[src/rtl/nv_nvdla_pwrbus_pkg.sv]
// Shared types and parameter-legality helpers for the RAM power-down bus sequencer.
package nv_nvdla_pwrbus_pkg;

    typedef enum logic [1:0] {
        IDLE,
        APPLY,
        WAIT,
        DONE
    } pwrbus_seq_state_e;

    function automatic bit pwrbus_width_ok(input int unsigned pd_w, input int unsigned ngrp);
        return (ngrp != 0) && ((pd_w % ngrp) == 0);
    endfunction

    function automatic bit pwrbus_step_ok(input int unsigned step_cyc);
        return step_cyc >= 1;
    endfunction

endpackage

[src/rtl/nv_nvdla_pwrbus_step_cnt.sv]
// Loadable down-counter timing the settle gap after each changed group.
module nv_nvdla_pwrbus_step_cnt #(
    parameter int unsigned STEP_CYC = 3
) (
    input  logic nvdla_core_clk,
    input  logic nvdla_core_rstn,
    input  logic load,
    output logic expire
);

    localparam int unsigned CW = $clog2(STEP_CYC + 1);

    logic [CW-1:0] cnt;

    // Loaded on the APPLY exit edge, so the value is STEP_CYC in the first WAIT cycle
    // and reaches 1 in the last one; it then parks at 0.
    always_ff @(posedge nvdla_core_clk or negedge nvdla_core_rstn) begin
        if (!nvdla_core_rstn) begin
            cnt <= '0;
        end else if (load) begin
            cnt <= CW'(STEP_CYC);
        end else if (cnt != '0) begin
            cnt <= cnt - 1'b1;
        end
    end

    assign expire = (cnt == CW'(1));

endmodule

[src/rtl/nv_nvdla_pwrbus_seq.sv]
// Staggered sequencer driving pwrbus_ram_pd one group at a time with a settle gap.
module nv_nvdla_pwrbus_seq
    import nv_nvdla_pwrbus_pkg::*;
#(
    parameter int unsigned PD_W     = 32,
    parameter int unsigned NGRP     = 4,
    parameter int unsigned STEP_CYC = 3
) (
    input  logic            nvdla_core_clk,
    input  logic            nvdla_core_rstn,
    input  logic            pd_req_valid,
    output logic            pd_req_ready,
    input  logic [PD_W-1:0] pd_req_target,
    output logic [PD_W-1:0] pwrbus_ram_pd,
    output logic            pd_busy,
    output logic            pd_done
);

    localparam int unsigned GW    = PD_W / NGRP;
    localparam int unsigned GRP_W = (NGRP > 1) ? $clog2(NGRP) : 1;
    localparam logic [GRP_W-1:0] LAST_GRP = GRP_W'(NGRP - 1);

    if (!pwrbus_width_ok(PD_W, NGRP)) begin : g_bad_width
        $error("nv_nvdla_pwrbus_seq: PD_W must be a multiple of NGRP");
    end
    if (!pwrbus_step_ok(STEP_CYC)) begin : g_bad_step
        $error("nv_nvdla_pwrbus_seq: STEP_CYC must be at least 1");
    end

    pwrbus_seq_state_e state;
    logic [PD_W-1:0]   tgt_q;
    logic [GRP_W-1:0]  grp;
    logic [GW-1:0]     tgt_grp;
    logic [GW-1:0]     cur_grp;
    logic              grp_diff;
    logic              last_grp;
    logic              cnt_load;
    logic              cnt_expire;

    assign tgt_grp  = tgt_q[grp*GW +: GW];
    assign cur_grp  = pwrbus_ram_pd[grp*GW +: GW];
    assign grp_diff = (tgt_grp != cur_grp);
    assign last_grp = (grp == LAST_GRP);
    assign cnt_load = (state == APPLY) && grp_diff;

    nv_nvdla_pwrbus_step_cnt #(
        .STEP_CYC (STEP_CYC)
    ) u_step_cnt (
        .nvdla_core_clk  (nvdla_core_clk),
        .nvdla_core_rstn (nvdla_core_rstn),
        .load            (cnt_load),
        .expire          (cnt_expire)
    );

    always_ff @(posedge nvdla_core_clk or negedge nvdla_core_rstn) begin
        if (!nvdla_core_rstn) begin
            state         <= IDLE;
            tgt_q         <= '0;
            grp           <= '0;
            pwrbus_ram_pd <= '0;
        end else begin
            case (state)
                IDLE: begin
                    if (pd_req_valid) begin
                        tgt_q <= pd_req_target;
                        grp   <= '0;
                        state <= APPLY;
                    end
                end
                APPLY: begin
                    if (grp_diff) begin
                        pwrbus_ram_pd[grp*GW +: GW] <= tgt_grp;
                        state <= WAIT;
                    end else if (last_grp) begin
                        grp   <= '0;
                        state <= DONE;
                    end else begin
                        grp <= grp + 1'b1;
                    end
                end
                WAIT: begin
                    if (cnt_expire) begin
                        if (last_grp) begin
                            grp   <= '0;
                            state <= DONE;
                        end else begin
                            grp   <= grp + 1'b1;
                            state <= APPLY;
                        end
                    end
                end
                DONE: begin
                    state <= IDLE;
                end
                default: begin
                    state <= IDLE;
                end
            endcase
        end
    end

    assign pd_req_ready = (state == IDLE);
    assign pd_busy      = (state != IDLE);
    assign pd_done      = (state == DONE);

endmodule

[config.mk]
export PLATFORM = asap7
export DESIGN_NAME = nv_nvdla_pwrbus_seq
export DESIGN_NICKNAME = d
export VERILOG_FILES = /design/src/rtl/nv_nvdla_pwrbus_pkg.sv /design/src/rtl/nv_nvdla_pwrbus_step_cnt.sv /design/src/rtl/nv_nvdla_pwrbus_seq.sv
export SDC_FILE = /design/constraint.sdc
export NUM_CORES = 1
export LEC_CHECK = 0
export ABC_AREA = 1
export BUFFER_PORTS_ARGS = -buffer_cell BUFx2_ASAP7_75t_R
export CELL_PAD_IN_SITES_DETAIL_PLACEMENT = 0
export CELL_PAD_IN_SITES_GLOBAL_PLACEMENT = 1
export CORE_UTILIZATION = 47
export CORNER = TC
export DETAILED_ROUTE_END_ITERATION = 8
export PLACE_DENSITY = 0.82
export SLEW_MARGIN = 5
export SYNTH_ARGS = -nofsm -noshare
export SYNTH_HDL_FRONTEND = slang
export SYNTH_SLANG_ARGS = --single-unit
export TNS_END_PERCENT = 30
[constraint.sdc]
# times in ps, capacitances in fF
create_clock -name nvdla_core_clk -period 390 [get_ports nvdla_core_clk]
set_input_delay 117 -clock nvdla_core_clk [delete_from_list [all_inputs] [get_ports nvdla_core_clk]]
set_output_delay 117 -clock nvdla_core_clk [all_outputs]
set_load 1 [all_outputs]
==> run metrics <==
hold_ws 67.6 ps; CP Cell Sequence BUFx6f, INVx11, NOR2x1, OAI21x1, NAND2x1, XOR2x2, NOR2x1, NAND2x1, NOR2x2, NOR2x2, BUFx10, AND3x1, NOR2x2; Vias 4300; Reg clk slew, reported paths 22 ps; Achievable Freq 2550 MHz; CORE AREA 137 µm²; M3 WL 642 µm; GR Util All Layers 8.44%; mean routed wirelength per cell 1.82 µm; number of global-route vias before repair 4199; CP Data Arrival Time 450 ps; DR DRC count 0; CP Max Fanout 35; CP Class reg -> reg; top cell type's share of synthesized area 40.2%; TritonCTS clock tree built; Slew HR 49.6%; Cells after Synth 477; share of layout cells above drive strength 1 22.7%; wl on M2 484 µm; Setup WS post-layout -2.90 ps; area added between synthesis and finish 15.4%; Mapped Area 66.1 µm²; CP dominant cell by count NOR2x2; die area 192 µm²; Tcrit/Tclk final 101%; Multi-input gate area 34.0 µm²; Top-Level Pins 70; worst hold path class reg -> reg; sequential cell area fraction in the yosys report 40.2%; root buf cell BUFx4; Worst Hold Depth 1; clock sinks 70; total CTS buffers 9; Worst Clk Skew 3.97 ps; worst-skew pair later-pin latency 63 ps; max cap viols 0; pwr/cell area 4070 mW/mm²; Setup crit end kind flop; CP startpoint kind flop; Synth warnings 1; Tot Pwr 0.000310 W; antenna diode count 0; Synth area leaders DFFASRHQNx1 40%, NOR2x1 15%, OAI21x1 6.2%; Fillers 794; DP HPWL 953 µm; WP data required 447 ps; Worst-Margin Slew 161 ps; row count 43; Die Width 13.9 µm; grt total ovfl 0; post-route ant nets 0; global-route wire length before repair 2050 µm; final setup vio count 6; pin count of the biggest net entering global routing 65; worst-case reg-to-reg path depth 13; Die Height 13.9 µm; CP max-delay cell DFFASRHQNx1; FF/Latch Area 26.5 µm²; drt via density 6.20; CP max stage delay 67 ps; final hold violation count 0; I/O Buffers 69; most common cell after layout, fill and taps aside NOR2x1; gpl congestion 0.570; Initial Util 48.1%; Pleak 65.7 nW; final slew viol count 0; Longest Clk Path Bufs 2; area leader, netlist DFFASRHQNx1; final design utilization 55.5%; NumNets Final 640; starting DRC count in detailed routing 72; Mean Syn Cell Area 0.138 µm²; failing checks negative setup slack; Final min period 393 ps; Max IR drop VDD 2.09 mV; WL M4 85 µm; Pre-antenna DRT Iters 3; final wirelength 1260 µm; status finished with violations; FF+latch count, synth 70; H-tree Lvls 3; Yosys cell types 25; most frequent cells in the layout 111 x NOR2x1, 70 x BUFx2, 70 x DFFASRHQNx1, 70 x TIEHIx1, 44 x AO21x1
[cell usage after synthesis, drive strengths merged]
cell type  number
AND2            2
AND3           25
AO21           44
AOI21          26
BUF            30
DFFASRHQN      70
INV            44
NAND2          33
NAND3           2
NOR2          138
OA21            3
OAI21          35
OR4             8
TIEHI           1
XNOR2           8
XOR2            8
[layer usage]
layer / share of wire (%) / track usage (%)
M2: 38 / 18.3
M3: 51 / 17.2
M4: 6.7 / 3.02
M5: 4.0 / 2.91
M6: 0 / 0
M7: 0 / 0
[final timing paths]
kind	slack, ps	to	from
worst max-delay path	-3	pwrbus_ram_pd[11]	grp[0]
worst min-delay path	68	u_step_cnt.cnt[0]	u_step_cnt.cnt[0]
worst max register to register	-3	pwrbus_ram_pd[11]	grp[0]
worst min register to register	68	u_step_cnt.cnt[0]	u_step_cnt.cnt[0]
max in group asynchronous	226	pwrbus_ram_pd[14]	nvdla_core_rstn
min in group asynchronous	68	tgt_q[19]	nvdla_core_rstn
[through the flow]
| step | TNS (ps) | instances | cell area, µm² | setup slack (ps) |
|---|---|---|---|---|
| floorplan | 0 | 546 | 69.1 | 40.6 |
| CTS | 0 | 694 | 75.6 | 11.7 |
| global route | -385 | 694 | 76.2 | -16.1 |
| detailed placement | 0 | 680 | 73.9 | 16.9 |
| finish | -9.88 | 694 | 76.2 | -2.90 |
| global placement | 0 | 680 | 73.9 | 21.0 |
[kinds of logic (layout without fill, tap and decap cells)]
family / count (synthesis) / after routing / synth area share, %
compound gates: 108 / 108 / 17.1
xor+xnor: 16 / 16 / 3.99
simple gates: 208 / 208 / 29.9
buf+inv: 74 / 136 / 8.83
flops: 70 / 70 / 40.2
other cells: 1 / 70 / 0.0662
[critical path: cells and delay by family, from the launching register on]
kind	cells	cell delay [ps]
buffers and inverters	3	80
XOR/XNOR	1	36
AND/OR/NAND/NOR	8	153
flip-flops	1	67
AO/OA/AOI/OAI	1	17
[where the power goes]
group	internal [W]	switching (W)	leakage, nW
Sequential	0.000145	0	12.0
Combinational	0.00000481	0.0000104	51.5
Clock	0.0000801	0.0000700	2.17
Total	0.000230	0.0000805	65.7
[sequential cells by signal (all words and copies together), names as in the netlist]
signal and flops:
grp 2, pwrbus_ram_pd 32, state 2, tgt_q 32, u_step_cnt.cnt 2
[final cells by class]
class	count	area share, %
multi-input combinational	332	44.6
tap	86	3.29
tie	70	4.02
clock buffer	14	2.26
inverter	44	2.75
timing repair buffer	78	8.25
sequential	70	34.8
[repair_timing]
| action | in CTS | in global routing |
|---|---|---|
| resized for setup | 0 | 10 |
| endpoints found under the setup margin | 0 | 33 |
| setup buffers | 0 | 0 |
| hold buffers | 0 | 0 |
| hold endpoints to repair | 0 | 0 |
(Power assumes the default switching activity.)
